### config.mk
export PLATFORM = asap7
export DESIGN_NAME = fxp_div_seq
export DESIGN_NICKNAME = d
export VERILOG_FILES = /design/src/rtl/fxp_div_pkg.sv /design/src/rtl/fxp_div_step.sv /design/src/rtl/fxp_div_seq.sv
export SDC_FILE = /design/constraint.sdc
export NUM_CORES = 1
export LEC_CHECK = 0
export ABC_AREA = 1
export BUFFER_PORTS_ARGS = -buffer_cell BUFx2_ASAP7_75t_R
export CORE_UTILIZATION = 35
export CORNER = TC
export DETAILED_ROUTE_END_ITERATION = 8
export PLACE_DENSITY = 0.53
export SLEW_MARGIN = 15
export SYNTH_ARGS = -nofsm -noshare
export SYNTH_HDL_FRONTEND = slang
export SYNTH_SLANG_ARGS = --single-unit
### constraint.sdc
# times in ps, capacitances in fF
create_clock -name clk -period 520 [get_ports clk]
set_input_delay 26 -clock clk [delete_from_list [all_inputs] [get_ports clk]]
set_output_delay 26 -clock clk [all_outputs]
set_load 2 [all_outputs]
### src/rtl/fxp_div_pkg.sv
// ---------------------------------------------------------------------------
// fxp_div_pkg
// Shared definitions for the sequential fixed-point divider:
//   - state_t          : controller states (IDLE, CALC, DONE)
//   - sat_pos_lim()    : largest positive result magnitude for a width/signedness
//   - sat_neg_mag()    : magnitude of the most negative result (0 when unsigned)
// ---------------------------------------------------------------------------
package fxp_div_pkg;

    typedef enum logic [1:0] {
        IDLE = 2'd0,
        CALC = 2'd1,
        DONE = 2'd2
    } state_t;

    // Upper clamp bound: 2^(w-1)-1 for two's complement, 2^w-1 for unsigned.
    function automatic longint unsigned sat_pos_lim(input int width, input int is_signed);
        if (is_signed != 32'sd0) begin
            return (64'd1 << (width - 1)) - 64'd1;
        end else begin
            return (64'd1 << width) - 64'd1;
        end
    endfunction

    // Magnitude of the lower clamp bound: 2^(w-1) for two's complement, 0 for unsigned.
    function automatic longint unsigned sat_neg_mag(input int width, input int is_signed);
        if (is_signed != 32'sd0) begin
            return 64'd1 << (width - 1);
        end else begin
            return 64'd0;
        end
    endfunction

endpackage

### src/rtl/fxp_div_step.sv
// ---------------------------------------------------------------------------
// fxp_div_step
// One combinational radix-2 restoring division iteration.
// Ports:
//   i_prem  [WIDTH:0]   current partial remainder
//   i_bit               next dividend bit (shifted in at the LSB)
//   i_dmag  [WIDTH-1:0] divisor magnitude
//   o_prem  [WIDTH:0]   updated partial remainder
//   o_qbit              quotient bit produced by this iteration
// ---------------------------------------------------------------------------
module fxp_div_step
    import fxp_div_pkg::*;
#(
    parameter int WIDTH = 8
) (
    input  logic [WIDTH:0]   i_prem,
    input  logic             i_bit,
    input  logic [WIDTH-1:0] i_dmag,
    output logic [WIDTH:0]   o_prem,
    output logic             o_qbit
);

    logic [WIDTH+1:0] w_shift;
    logic [WIDTH+1:0] w_diff;

    // Shift, trial-subtract, restore on borrow.
    always_comb begin
        // The partial remainder is always below the divisor, so the shifted
        // value fits in WIDTH+1 bits and bit WIDTH+1 of the difference is a
        // clean borrow flag.
        w_shift = {i_prem, i_bit};
        w_diff  = w_shift - {2'b00, i_dmag};
        if (w_diff[WIDTH+1]) begin
            o_prem = w_shift[WIDTH:0];
            o_qbit = 1'b0;
        end else begin
            o_prem = w_diff[WIDTH:0];
            o_qbit = 1'b1;
        end
    end

endmodule

### src/rtl/fxp_div_seq.sv
// ---------------------------------------------------------------------------
// fxp_div_seq
// Sequential fixed-point divider, one restoring iteration per clock.
// quo = trunc((num * 2^FRAC) / den), saturated; rem follows the sign of num.
// Ports:
//   clk, rst            rising-edge clock, asynchronous active-high reset
//   in_valid / in_ready operand handshake (ready only while idle)
//   num, den [WIDTH]    operands, Q(WIDTH-FRAC).FRAC
//   out_valid/out_ready result handshake (valid only while holding a result)
//   quo, rem [WIDTH]    quotient and remainder
//   ovf                 quotient was clamped
//   dz                  divisor was zero
// ---------------------------------------------------------------------------
module fxp_div_seq
    import fxp_div_pkg::*;
#(
    parameter int WIDTH  = 8,
    parameter int FRAC   = 4,
    parameter int SIGNED = 1
) (
    input  logic             clk,
    input  logic             rst,
    input  logic             in_valid,
    output logic             in_ready,
    input  logic [WIDTH-1:0] num,
    input  logic [WIDTH-1:0] den,
    output logic             out_valid,
    input  logic             out_ready,
    output logic [WIDTH-1:0] quo,
    output logic [WIDTH-1:0] rem,
    output logic             ovf,
    output logic             dz
);

    localparam int N  = WIDTH + FRAC;
    localparam int CW = $clog2(N);
    localparam logic            IS_SIGNED = (SIGNED != 32'sd0);
    localparam logic [N-1:0]    L_POS_MAG = N'(sat_pos_lim(WIDTH, SIGNED));
    localparam logic [N-1:0]    L_NEG_MAG = N'(sat_neg_mag(WIDTH, SIGNED));
    localparam logic [CW-1:0]   CNT_LAST  = CW'(N - 1);

    state_t           r_state;
    logic [CW-1:0]    r_cnt;
    logic [N-1:0]     r_dvd;      // dividend bits shift out, quotient bits shift in
    logic [WIDTH:0]   r_prem;
    logic [WIDTH-1:0] r_dmag;
    logic             r_sign;
    logic             r_num_neg;
    logic             r_in_ready;
    logic             r_out_valid;
    logic [WIDTH-1:0] r_quo;
    logic [WIDTH-1:0] r_rem;
    logic             r_ovf;
    logic             r_dz;

    logic             w_num_neg;
    logic             w_den_neg;
    logic [WIDTH-1:0] w_nmag;
    logic [WIDTH-1:0] w_dmag;
    logic [WIDTH-1:0] w_quo_dz;
    logic [WIDTH:0]   w_new_prem;
    logic             w_qbit;
    logic [N-1:0]     w_qmag;
    logic [WIDTH-1:0] w_quo_fix;
    logic [WIDTH-1:0] w_rem_fix;
    logic             w_ovf_fix;

    fxp_div_step #(.WIDTH(WIDTH)) u_step (
        .i_prem (r_prem),
        .i_bit  (r_dvd[N-1]),
        .i_dmag (r_dmag),
        .o_prem (w_new_prem),
        .o_qbit (w_qbit)
    );

    // Operand sign/magnitude split and the divide-by-zero quotient.
    always_comb begin
        w_num_neg = IS_SIGNED & num[WIDTH-1];
        w_den_neg = IS_SIGNED & den[WIDTH-1];
        // -(-2^(WIDTH-1)) wraps to 2^(WIDTH-1), which is the correct unsigned magnitude.
        w_nmag    = w_num_neg ? (-num) : num;
        w_dmag    = w_den_neg ? (-den) : den;
        if (w_num_neg) begin
            w_quo_dz = L_NEG_MAG[WIDTH-1:0];
        end else begin
            w_quo_dz = L_POS_MAG[WIDTH-1:0];
        end
    end

    // Sign application and saturation of the final iteration's result.
    always_comb begin
        w_qmag    = {r_dvd[N-2:0], w_qbit};
        w_ovf_fix = 1'b0;
        w_quo_fix = {WIDTH{1'b0}};
        if (r_sign) begin
            if (w_qmag > L_NEG_MAG) begin
                w_ovf_fix = 1'b1;
                w_quo_fix = L_NEG_MAG[WIDTH-1:0];
            end else begin
                w_quo_fix = -w_qmag[WIDTH-1:0];
            end
        end else begin
            if (w_qmag > L_POS_MAG) begin
                w_ovf_fix = 1'b1;
                w_quo_fix = L_POS_MAG[WIDTH-1:0];
            end else begin
                w_quo_fix = w_qmag[WIDTH-1:0];
            end
        end
        if (r_num_neg) begin
            w_rem_fix = -w_new_prem[WIDTH-1:0];
        end else begin
            w_rem_fix = w_new_prem[WIDTH-1:0];
        end
    end

    // Controller, datapath and registered outputs.
    always_ff @(posedge clk or posedge rst) begin
        if (rst) begin
            r_state     <= IDLE;
            r_cnt       <= {CW{1'b0}};
            r_dvd       <= {N{1'b0}};
            r_prem      <= {(WIDTH+1){1'b0}};
            r_dmag      <= {WIDTH{1'b0}};
            r_sign      <= 1'b0;
            r_num_neg   <= 1'b0;
            r_in_ready  <= 1'b1;
            r_out_valid <= 1'b0;
            r_quo       <= {WIDTH{1'b0}};
            r_rem       <= {WIDTH{1'b0}};
            r_ovf       <= 1'b0;
            r_dz        <= 1'b0;
        end else begin
            case (r_state)
                IDLE: begin
                    if (in_valid) begin
                        r_in_ready <= 1'b0;
                        if (den == {WIDTH{1'b0}}) begin
                            r_state     <= DONE;
                            r_out_valid <= 1'b1;
                            r_quo       <= w_quo_dz;
                            r_rem       <= {WIDTH{1'b0}};
                            r_ovf       <= 1'b0;
                            r_dz        <= 1'b1;
                        end else begin
                            r_state   <= CALC;
                            r_dvd     <= N'(w_nmag) << FRAC;
                            r_prem    <= {(WIDTH+1){1'b0}};
                            r_dmag    <= w_dmag;
                            r_sign    <= w_num_neg ^ w_den_neg;
                            r_num_neg <= w_num_neg;
                            r_cnt     <= CNT_LAST;
                        end
                    end
                end
                CALC: begin
                    r_prem <= w_new_prem;
                    r_dvd  <= w_qmag;
                    if (r_cnt == {CW{1'b0}}) begin
                        // Final iteration: fix-up is captured on the same edge.
                        r_state     <= DONE;
                        r_out_valid <= 1'b1;
                        r_quo       <= w_quo_fix;
                        r_rem       <= w_rem_fix;
                        r_ovf       <= w_ovf_fix;
                        r_dz        <= 1'b0;
                    end else begin
                        r_cnt <= r_cnt - CW'(1'b1);
                    end
                end
                DONE: begin
                    if (out_ready) begin
                        r_state     <= IDLE;
                        r_out_valid <= 1'b0;
                        r_in_ready  <= 1'b1;
                    end
                end
                default: begin
                    r_state     <= IDLE;
                    r_out_valid <= 1'b0;
                    r_in_ready  <= 1'b1;
                end
            endcase
        end
    end

    assign in_ready  = r_in_ready;
    assign out_valid = r_out_valid;
    assign quo       = r_quo;
    assign rem       = r_rem;
    assign ovf       = r_ovf;
    assign dz        = r_dz;

endmodule
==> reports/qor.yml, run 1 <==
worstSetupStartpointType: "flop"
min_period_ps: 450
coreArea_sq_um: 163
path_cells: "NAND2x1, INVx1, FAx1, NAND2x1, AOI22x1, AND3x1, AOI211x1, FAx1, NAND2x1, OAI21x1, OAI21x1, NAND3x1, AND2x2, OAI21x1"
peakVddDrop_mv: 2.90
grt-ovfl-total: 0
cts_root_buf: "BUFx4"
nets: 560
chipWidth_um: 14.9
drtIter0Drc: 62
area_delta_synth_final_pct: 14.6
p_leak_nw: 41.2
arrival_ps: 493
worst_setup_path_end_kind: "flop"
yosysUniqueCellTypes: 37
synth_warnings: 1
synthesis.area_sq_um: 58.4
rows: 47
hold_violations: 0
reg2reg_depth: 14
clkTransAtPathRegs_ps: 23
required_ps: 563
avgRoutedWirePerCell_um: 1.69
synthArstFlopShare: 1.00
ys_seq_elements: 57
cp_max_fo: 5
relSlewSlack: 0.489
cpMaxStageDelayCell: "DFFASRHQNx1"
grt_pass1_wl_mm: 1.78
dieArea_sq_um: 222
io_buffers: 39
setup_tns_ps: 0
ctsHoldBuffers: 5
ctsHtreeMaxLevel: 3
grt_pass1_vias: 3693
min_path_cells: 4
clock_skew_ps: 4.60
io_pins: 40
cts_buffer_depth: 2
slew_violations: 0
place.detailed.hpwl_um: 846
path_class: "reg2reg"
drt-pass1-iter-count: 4
grt_start_max_net_pins: 35
syn_inst: 444
cts_setup_buffers: 0
fill_cells: 888
cts_sinks: 57
cts_resized: 0
max-cap-violations: 0
fmax_mhz: 2220
grtUsageTotal: 0.0617
fin_crit_sh: 0.865
drive_gt1_frac: 0.247
clkLatencyLatePin_ps: 63
synth_area_per_cell_sq_um: 0.132
placed_area_sq_um: 65.0
fin_area_sq_um: 66.9
die_h_um: 14.9
gp_congestion: 0.535
ant_nets: 0
rsz0062_at_grt: "false"
tritoncts: "built"
status: "finished clean"
cts-buffers-inserted: 9
power.density_mw_per_mm2: 16200
min_path_type: "in2reg"
synthFlopType: "DFFASRHQNx1"
p_total_mw: 1.08
max_stage_delay_ps: 85
start_util: 0.358
yosysSeqAreaShare: 0.370
vias: 3946
routed_wl_mm: 1.08
post-route-drc-count: 0
via_per_inst: 6.19
worst_slew_pin_slew_ps: 164
n_antenna_cell: 0
setup_violations: 0
power by group:
group,total (mW),internal (mW),switching [mW]
registers,0.271,0.205,0.0656
logic,0.713,0.309,0.403
clock network,0.0980,0.0462,0.0518
total,1.08,0.560,0.521
stage by stage:
step / hold WS, ps / std cells / setup slack, ps / utilization
after floorplan: 33.9 / 500 / 103 / -
after global placement: 57.3 / 616 / 73.3 / 0.398
after detailed placement: 57.3 / 616 / 67.3 / 0.398
after CTS: 2.21 / 637 / 68.4 / 0.410
after global routing: 2.45 / 637 / 47.4 / 0.410
final: 4.51 / 637 / 70.1 / 0.410
per-layer routing:
layer | share of wire | wire length, um | track usage | vias to the layer above
M7 | 0 | 0 | 0 | -
M6 | 0 | 0 | 0 | 0
M5 | 0.031 | 33 | 0.0236 | 0
M4 | 0.059 | 64 | 0.0174 | 27
M3 | 0.46 | 498 | 0.112 | 121
M2 | 0.45 | 481 | 0.151 | 2224
M1 | - | - | - | 1574
Yosys cell counts, types with 10 or more instances:
master	n	area [sq um]
AO21x1	36	3.15
AOI21x1	18	2.10
AO32x1	14	1.63
OA21x2	19	1.94
DFFASRHQNx1	57	21.6
INVx1	73	3.19
NAND2x1	37	3.24
OAI21x1	31	3.62
XOR2x2	17	2.73
BUFx2	14	1.02
NOR2x1	42	3.67
AND2x2	10	0.875
critical path, delay by kind of cell (launching register included):
family	cells	cell delay, ps
compound gates	5	88
buf+inv	1	17
simple gates	6	144
fa+ha+maj	2	96
flops	1	85
sequential cells by signal (all words and copies together), names as in the netlist:
signal and count:
r_num_neg 1, ovf 1, r_cnt 4, dz 1, r_sign 1, out_valid 1, r_state 2, in_ready 1
r_dvd 12, r_dmag 8, quo 8, r_prem 9, rem 8
cells by family after synthesis:
kind of cell    Yosys count  synth area share
buf+inv                  97            0.0886
xor+xnor                 28            0.0777
fa+ha+maj                 2           0.00699
compound gates          136             0.257
simple gates            123             0.199
flops                    57             0.370
other cells               1          0.000749
path summary, 6_finish.rpt:
kind	end	slack (ps)	from
setup / recovery	rem[7]$_DFFE_PP0P_	70	r_dvd[11]$_DFFE_PP0P_
hold / removal	r_dvd[5]$_DFFE_PP0P_	5	num[1]
setup reg to reg	rem[7]$_DFFE_PP0P_	70	r_dvd[11]$_DFFE_PP0P_
hold reg to reg	rem[5]$_DFFE_PP0P_	58	rem[5]$_DFFE_PP0P_
max in group asynchronous	rem[5]$_DFFE_PP0P_	392	rst
min in group asynchronous	ovf$_DFFE_PP0P_	5	rst
final cells by class:
cell class,instances,area [sq um],area share
flip-flops and latches,57,21.6,0.323
clock inverters,4,0.321,0.00479
repair buffers,47,3.47,0.0518
clock buffers,12,1.27,0.0190
multi-input cells,289,31.6,0.472
tie cells,57,2.49,0.0372
well taps,94,2.74,0.0409
inverters,77,3.47,0.0518
placed cells by master (no fill, tap or decap), types with 2 or more instances in the layout:
cell type	count
AND2x2	10
AND3x1	7
AO21x1	36
AO221x1	3
AO22x1	2
AO32x1	14
AOI21x1	18
AOI22x1	2
BUFx2	46
BUFx3	3
BUFx4	9
DFFASRHQNx1	57
FAx1	2
INVx1	72
INVx2	4
INVx3	3
NAND2x1	37
NAND2x2	3
NAND3x1	5
NOR2x1	42
NOR2x2	3
OA211x2	2
OA21x2	19
OAI21x1	31
OAI22x1	7
OR2x2	2
OR3x1	8
OR4x1	3
TIEHIx1	57
XNOR2x1	3
XNOR2x2	8
XOR2x2	17
Power figures use the tool's default switching activity.
==> inputs of run 2 (changes only) <==
--- a/config.mk
+++ b/config.mk
@@ -10,8 +10,10 @@
 export CORE_UTILIZATION = 35
 export CORNER = TC
 export DETAILED_ROUTE_END_ITERATION = 8
-export PLACE_DENSITY = 0.53
+export PLACE_DENSITY = 0.52
 export SLEW_MARGIN = 15
 export SYNTH_ARGS = -nofsm -noshare
 export SYNTH_HDL_FRONTEND = slang
+export SYNTH_HIERARCHICAL = 1
+export SYNTH_MINIMUM_KEEP_SIZE = 0
 export SYNTH_SLANG_ARGS = --single-unit
==> run 2 against run 1 <==
  * Register-to-register slack got worse by 41 ps
  * Utilization down 0.058 points
  * Fmax shrank 8.3%
  * Synthesized cell count increased by 14%
  * Combinational power increased by 15%
  * Final cell count rose by 13%
  * Non-clock buffer count increased by 8
  * Critical path depth grew 4
  * Routed wire length rose by 19%
  * Final area rose by 12%
  * Critical path type unchanged
  * Critical endpoint is now rem[6]$_DFFE_PP0P_
  * Highest routed layer unchanged
==> reports/qor.yml, run 2 <==
status: "finished clean"  # unchanged
synthSimpleGateAreaFrac: 0.225  # was 0.199
drt-pass1-iter-count: 3  # was 4
required_ps: 559  # was 563 ps
start_util: 0.356  # was 0.358
die_h_um: 15.7  # was 14.9 um
ctsHoldBuffers: 9  # was 5
worstSetupStartpointType: "flop"  # unchanged
clkLatencyLatePin_ps: 62  # was 63 ps
cpLargestDelayFamily: "simple AND/OR/NAND/NOR gates"  # unchanged
fill_cells: 979  # was 888
largest_registers: "r_dvd: 12 flops, r_prem: 9 flops"  # unchanged
fin_crit_sh: 0.944  # was 0.865
synth_warnings: 33  # was 1
fin_cells: 717  # was 637
min_period_ps: 491  # was 450 ps
vias: 4391  # was 3946
rows: 50  # was 47
io_pins: 40  # unchanged
ys_seq_elements: 57  # unchanged
via_per_inst: 6.12  # was 6.19
dp_slack_ps: 34.9  # was 67.3 ps
fmax_mhz: 2040  # was 2220 MHz
seq_area_sq_um: 21.6  # unchanged
regMostFlops: "r_dvd"  # unchanged
yosysUniqueCellTypes: 32  # was 37
cts_root_buf: "BUFx4"  # unchanged
synth-compound-area-share: 0.262  # was 0.257
synth_commonest_cells: "INVx1, OAI21x1, DFFASRHQNx1, NAND2x1, NOR2x1"  # was INVx1, DFFASRHQNx1, NOR2x1, NAND2x1, AO21x1
setup_ws_ps: 29.3  # was 70.1 ps
drive_gt1_frac: 0.222  # was 0.247
max-cap-violations: 0  # unchanged
cts_sinks: 57  # unchanged
chipWidth_um: 15.7  # was 14.9 um
grtUsageTotal: 0.0670  # was 0.0617
synthFlopType: "DFFASRHQNx1"  # unchanged
rsz0062_at_grt: "false"  # unchanged
hold_violations: 0  # unchanged
cts_resized: 0  # unchanged
drtIter0Drc: 63  # was 62
tritoncts: "built"  # unchanged
setup_violations: 0  # unchanged
grt-ovfl-total: 0  # unchanged
grt_pass1_wl_mm: 2.09  # was 1.78 mm
synth_comb_area_leader: "compound AO/OA/AOI/OAI gates"  # unchanged
synth_top_cell_by_area: "DFFASRHQNx1"  # unchanged
avgRoutedWirePerCell_um: 1.79  # was 1.69 um
nets: 634  # was 560
path_cells: "INVx1, INVx1, NOR2x1, FAx1, INVx1, AOI21x1, OAI21x1, OAI21x1, NOR3x2, NOR2x2, BUFx3, OAI21x1, INVx1, NAND3x1, OAI21x1, NAND2x1, XOR2x2, OAI22x1"  # was NAND2x1, INVx1, FAx1, NAND2x1, AOI22x1, AND3x1, AOI211x1, FAx1, NAND2x1, OAI21x1, OAI21x1, NAND3x1, AND2x2, OAI21x1
layout_common_cells: "INVx1, OAI21x1, DFFASRHQNx1, TIEHIx1, NAND2x1"  # was INVx1, DFFASRHQNx1, TIEHIx1
fin_util: 0.410  # about the same
synthesis.area_sq_um: 65.3  # was 58.4 sq um
clock_skew_ps: 4.09  # was 4.60 ps
cpMaxStageDelayCell: "DFFASRHQNx1"  # unchanged
placed_area_sq_um: 72.7  # was 65.0 sq um
yosysSeqAreaShare: 0.331  # was 0.370
clkTransAtPathRegs_ps: 21  # was 23 ps
n_antenna_cell: 0  # unchanged
cp_max_fo: 6  # was 5
setup_tns_ps: 0  # unchanged
coreArea_sq_um: 184  # was 163 sq um
io_buffers: 39  # unchanged
peakVddDrop_mv: 3.79  # was 2.90 mV
ant_nets: 0  # unchanged
worst_slew_pin_slew_ps: 141  # was 164 ps
area_delta_synth_final_pct: 15.3  # was 14.6%
p_total_mw: 1.18  # was 1.08 mW
min_path_type: "in2reg"  # unchanged
largest_reg_flops: 12  # unchanged
power.density_mw_per_mm2: 15700  # was 16200 mW/mm^2
dieArea_sq_um: 245  # was 222 sq um
synth-adder-area-share: 0.00513  # was 0.00699
arrival_ps: 530  # was 493 ps
gp_congestion: 0.581  # was 0.535
post-route-drc-count: 0  # unchanged
cts_setup_buffers: 0  # unchanged
fin_area_sq_um: 75.3  # was 66.9 sq um
synthArstFlopShare: 1.00  # unchanged
relSlewSlack: 0.560  # was 0.489
dp.cells: 693  # was 616
cts_buffer_depth: 2  # unchanged
grt_pass1_vias: 4171  # was 3693
max_stage_delay_ps: 67  # was 85 ps
p_leak_nw: 48.4  # was 41.2 nW
slew_violations: 0  # unchanged
holdWs_ps: 4.54  # was 4.51 ps
yosysMostFrequentCell: "INVx1"  # unchanged
path_class: "reg2reg"  # unchanged
layout_commonest_cell: "INVx1"  # unchanged
synth_area_per_cell_sq_um: 0.129  # was 0.132 sq um
cp.buffers_inverters: 5  # was 1
multiInputGateArea_sq_um: 37.6  # was 31.6 sq um
cts-buffers-inserted: 9  # unchanged
syn_inst: 506  # was 444
place.detailed.hpwl_mm: 1.02  # was 846 um
yosys.area_share.xor_xnor: 0.0837  # was 0.0777
synth_top_area_frac: 0.331  # was 0.370
routed_wl_mm: 1.29  # was 1.08 mm
ctsHtreeMaxLevel: 3  # unchanged
ys_top_cells_by_area: "DFFASRHQNx1, OAI21x1, NAND2x1"  # was DFFASRHQNx1, NOR2x1, OAI21x1
worst_setup_path_end_kind: "flop"  # unchanged
grt_start_max_net_pins: 32  # was 35
-- run 2: cell families (layout without fill, tap and decap cells) --
| group | count (synthesis) | count (layout) |
|---|---|---|
| AND/OR/NAND/NOR | 145 | 145 |
| adder cells (fa/ha/maj) | 2 | 2 |
| other | 1 | 57 |
| buffers and inverters | 119 | 174 |
| AO/OA/AOI/OAI | 148 | 148 |
| flip-flops | 57 | 57 |
| XOR/XNOR | 34 | 34 |
-- run 2: worst reg2reg max path: stages (launching register included) --
cell,delay (ps)
DFFASRHQNx1,67
INVx1,20
INVx1,17
NOR2x1,17
FAx1,25
INVx1,24
AOI21x1,14
OAI21x1,18
OAI21x1,32
NOR3x2,33
NOR2x2,17
BUFx3,30
OAI21x1,20
INVx1,19
NAND3x1,24
OAI21x1,18
NAND2x1,27
XOR2x2,33
OAI22x1,11
-- run 2: path summary, 6_finish.rpt --
path,to,start,cells past startpoint,slack (ps)
worst max-delay path,rem[6]$_DFFE_PP0P_,r_dmag[0]$_DFFE_PP0P_,18,29
worst min-delay path,r_sign$_DFFE_PP0P_,den[7],3,5
worst max register to register,rem[6]$_DFFE_PP0P_,r_dmag[0]$_DFFE_PP0P_,18,29
worst min register to register,rem[3]$_DFFE_PP0P_,rem[3]$_DFFE_PP0P_,1,55
max in group asynchronous,r_prem[5]$_DFFE_PP0P_,rst,4,403
min in group asynchronous,out_valid$_DFFE_PP0P_,rst,3,12
-- run 2: area by class of cell --
cell class	count	share of cell area
inverter	104	0.0618
clock buffer	14	0.0242
clock inverter	1	0.000968
sequential	57	0.287
tap	100	0.0387
multi-input combinational	329	0.500
tie	57	0.0331
timing repair buffer	55	0.0546
-- run 2: power breakdown --
group,total [mW],leakage (nW),switching (mW),internal [mW]
clock,0.114,2.41,0.0491,0.0652
combinational,0.819,36.6,0.504,0.315
sequential,0.248,9.40,0.0488,0.199
-- run 2: metal layers --
layer / routed length [um] / share of wire / vias to the layer above / track usage
M3: 596 / 0.46 / 121 / 0.125
M1: - / - / 1759 / -
M4: 64 / 0.050 / 21 / 0.0140
M7: 0 / 0 / - / 0
M6: 0 / 0 / 0 / 0
M5: 29 / 0.023 / 0 / 0.0201
M2: 595 / 0.46 / 2490 / 0.169
==> inputs of run 3 (changes only) <==
==> constraint.sdc (replaced) <==
# times in ps, capacitances in fF
create_clock -name clk -period 480 [get_ports clk]
set_input_delay 24 -clock clk [delete_from_list [all_inputs] [get_ports clk]]
set_output_delay 24 -clock clk [all_outputs]
set_load 2 [all_outputs]
==> run 3 against run 2 <==
  * Utilization rose by 1.0 points
  * Global-route usage up 0.098 points
  * Clock skew decreased by 0.30 ps
  * Setup slack worse by 9.2 ps
  * Fmax grew 6.7%
  * Sequential share of layout area decreased by 0.70 points
  * First-iteration DRC count is 30% higher
  * Non-clock buffer count grew 20
  * Sequential power rose by 6%
  * Critical endpoint unchanged
==> reports/qor.yml, run 3 (synthesized netlist as in run 2, its figures left out) <==
layout_commonest_cell: "INVx1"  # unchanged
worst_slew_pin_slew_ps: 145  # was 141 ps
holdCritStartpoint: "out_ready"  # was den[7]
cts-buffers-inserted: 9  # unchanged
peakVddDrop_mv: 3.72  # was 3.79 mV
largest_registers: "r_dvd: 12 flops, r_prem: 9 flops"  # unchanged
cpLargestDelayFamily: "simple AND/OR/NAND/NOR gates"  # unchanged
setup_tns_ps: 0  # unchanged
ant_nets: 0  # unchanged
drive_gt1_frac: 0.250  # was 0.222
relSlewSlack: 0.546  # was 0.560
routed_wl_mm: 1.30  # was 1.29 mm
grt_pass1_vias: 4219  # was 4171
tritoncts: "built"  # unchanged
fmax_mhz: 2170  # was 2040 MHz
path_cells: "INVx1, INVx2, NOR2x1, FAx1, INVx1, AOI21x1, OAI21x1, OAI21x1, BUFx6f, NOR3x2, NOR2x2, OAI21x1, NOR2x1, NAND3x1, OAI21x1, NAND2x1, XOR2x2, OAI22x1"  # was INVx1, INVx1, NOR2x1, FAx1, INVx1, AOI21x1, OAI21x1, OAI21x1, NOR3x2, NOR2x2, BUFx3, OAI21x1, INVx1, NAND3x1, OAI21x1, NAND2x1, XOR2x2, OAI22x1
cp.buffers_inverters: 4  # was 5
arrival_ps: 500  # was 530 ps
grt-ovfl-total: 0  # unchanged
min_path_type: "in2reg"  # unchanged
clock_skew_ps: 3.79  # was 4.09 ps
avgRoutedWirePerCell_um: 1.76  # was 1.79 um
layout_common_cells: "INVx1, OAI21x1, DFFASRHQNx1, TIEHIx1, NAND2x1"  # unchanged
start_util: 0.356  # unchanged
regToRegStartpoint: "r_dmag[0]$_DFFE_PP0P_"  # unchanged
post-route-drc-count: 0  # unchanged
slew_violations: 0  # unchanged
cp_max_fo: 4  # was 6
grt_start_max_net_pins: 30  # was 32
rrSetupSlack_ps: 20  # was 29 ps
setup_violations: 0  # unchanged
regMostFlops: "r_dvd"  # unchanged
fill_cells: 952  # was 979
cts_sinks: 57  # unchanged
worst_setup_path_end_kind: "flop"  # unchanged
rows: 50  # unchanged
crit_top_cell: "OAI21x1"
clkLatencyLatePin_ps: 62  # about the same
coreArea_sq_um: 184  # unchanged
io_pins: 40  # unchanged
p_leak_nw: 51.4  # was 48.4 nW
dp.cells: 701  # was 693
via_per_inst: 6.08  # was 6.12
nets: 654  # was 634
drtIter0Drc: 82  # was 63
io_buffers: 39  # unchanged
ctsHtreeMaxLevel: 3  # unchanged
gp_congestion: 0.560  # was 0.581
worstSetupStartpointType: "flop"  # unchanged
largest_reg_flops: 12  # unchanged
grt_pass1_wl_mm: 2.11  # was 2.09 mm
cts_buffer_depth: 2  # unchanged
n_antenna_cell: 0  # unchanged
fin_cells: 737  # was 717
power.density_mw_per_mm2: 17300  # was 15700 mW/mm^2
cts_root_buf: "BUFx4"  # unchanged
crit_start: "r_dmag[0]$_DFFE_PP0P_"  # unchanged
required_ps: 520  # was 559 ps
place.detailed.hpwl_mm: 1.04  # was 1.02 mm
fin_crit_sh: 0.958  # was 0.944
cpMaxStageDelayCell: "DFFASRHQNx1"  # unchanged
path_class: "reg2reg"  # unchanged
clkTransAtPathRegs_ps: 20  # was 21 ps
area_delta_synth_final_pct: 18.1  # was 15.3%
drt-pass1-iter-count: 3  # unchanged
max_stage_delay_ps: 62  # was 67 ps
dieArea_sq_um: 245  # unchanged
status: "finished clean"  # unchanged
grtUsageTotal: 0.0680  # was 0.0670
max-cap-violations: 0  # unchanged
rsz0062_at_grt: "false"  # unchanged
min_period_ps: 460  # was 491 ps
vias: 4484  # was 4391
chipWidth_um: 15.7  # unchanged
hold_violations: 0  # unchanged
die_h_um: 15.7  # unchanged
run 3: changes by cell type in the layout (fill, tap and decap cells not counted):
| cell | change |
|---|---|
| INVx1 | -2 |
| BUFx3 | +17 |
| INVx2 | +2 |
| BUFx2 | +1 |
| BUFx6f | +2 |
run 3: metrics by stage:
step                hold WS, ps  setup WS (ps)  power, mW  instance area [sq um]   util
finish                     3.34           20.1       1.34                   77.2  0.420
global route               1.98          0.142       1.40                   77.2  0.420
CTS                       0.473          0.496       1.30                   76.0  0.414
detailed placement         56.3           7.45       1.18                   73.4  0.400
global placement           55.6           13.9       1.18                   73.4  0.400
floorplan                  29.9          0.374       1.06                   67.8      -
run 3: path summary, 6_finish.rpt:
check | end | cells after the start
setup / recovery | rem[6]$_DFFE_PP0P_ | 18
min in group asynchronous | quo[5]$_DFFE_PP0P_ | 3
setup reg to reg | rem[6]$_DFFE_PP0P_ | 18
hold / removal | r_state[1]$_DFFE_PP0P_ | 4
hold reg to reg | rem[3]$_DFFE_PP0P_ | 1
max in group asynchronous | r_prem[3]$_DFFE_PP0P_ | 4
run 3: what timing repair did:
item,in CTS,in global routing
endpoints found under the hold margin,34,1
setup endpoints to repair,0,10
hold buffers,9,1
setup buffers,0,11
gates resized for setup,0,2
run 3: metal layers:
layer | global-route usage | wire (um) | vias to the layer above
M2 | 0.172 | 592 | 2507
M6 | 0 | 0 | 0
M3 | 0.125 | 595 | 153
M1 | - | - | 1798
M5 | 0.0211 | 31 | 0
M7 | 0 | 0 | -
M4 | 0.0142 | 77 | 26
run 3: cell type report:
| class | instances | area (sq um) | share of cell area |
|---|---|---|---|
| repair buffers | 75 | 5.96 | 0.0773 |
| clock inverters | 1 | 0.0729 | 0.000945 |
| multi-input cells | 329 | 37.6 | 0.487 |
| flip-flops and latches | 57 | 21.6 | 0.280 |
| inverters | 104 | 4.68 | 0.0606 |
| clock buffers | 14 | 1.82 | 0.0236 |
| well taps | 100 | 2.92 | 0.0378 |
| tie cells | 57 | 2.49 | 0.0323 |
run 3: worst reg2reg max path, stage by stage (launching register included):
cell and delay (ps):
DFFASRHQNx1 62, INVx1 19, INVx2 12, NOR2x1 15, FAx1 25, INVx1 24, AOI21x1 14, OAI21x1 18
OAI21x1 23, BUFx6f 26, NOR3x2 14, NOR2x2 20, OAI21x1 29, NOR2x1 22, NAND3x1 23, OAI21x1 17
NAND2x1 29, XOR2x2 34, OAI22x1 11
run 3: power breakdown:
part / leakage (nW) / internal [mW] / switching, mW
logic: 39.5 / 0.389 / 0.563
registers: 9.40 / 0.216 / 0.0488
clock network: 2.41 / 0.0707 / 0.0521
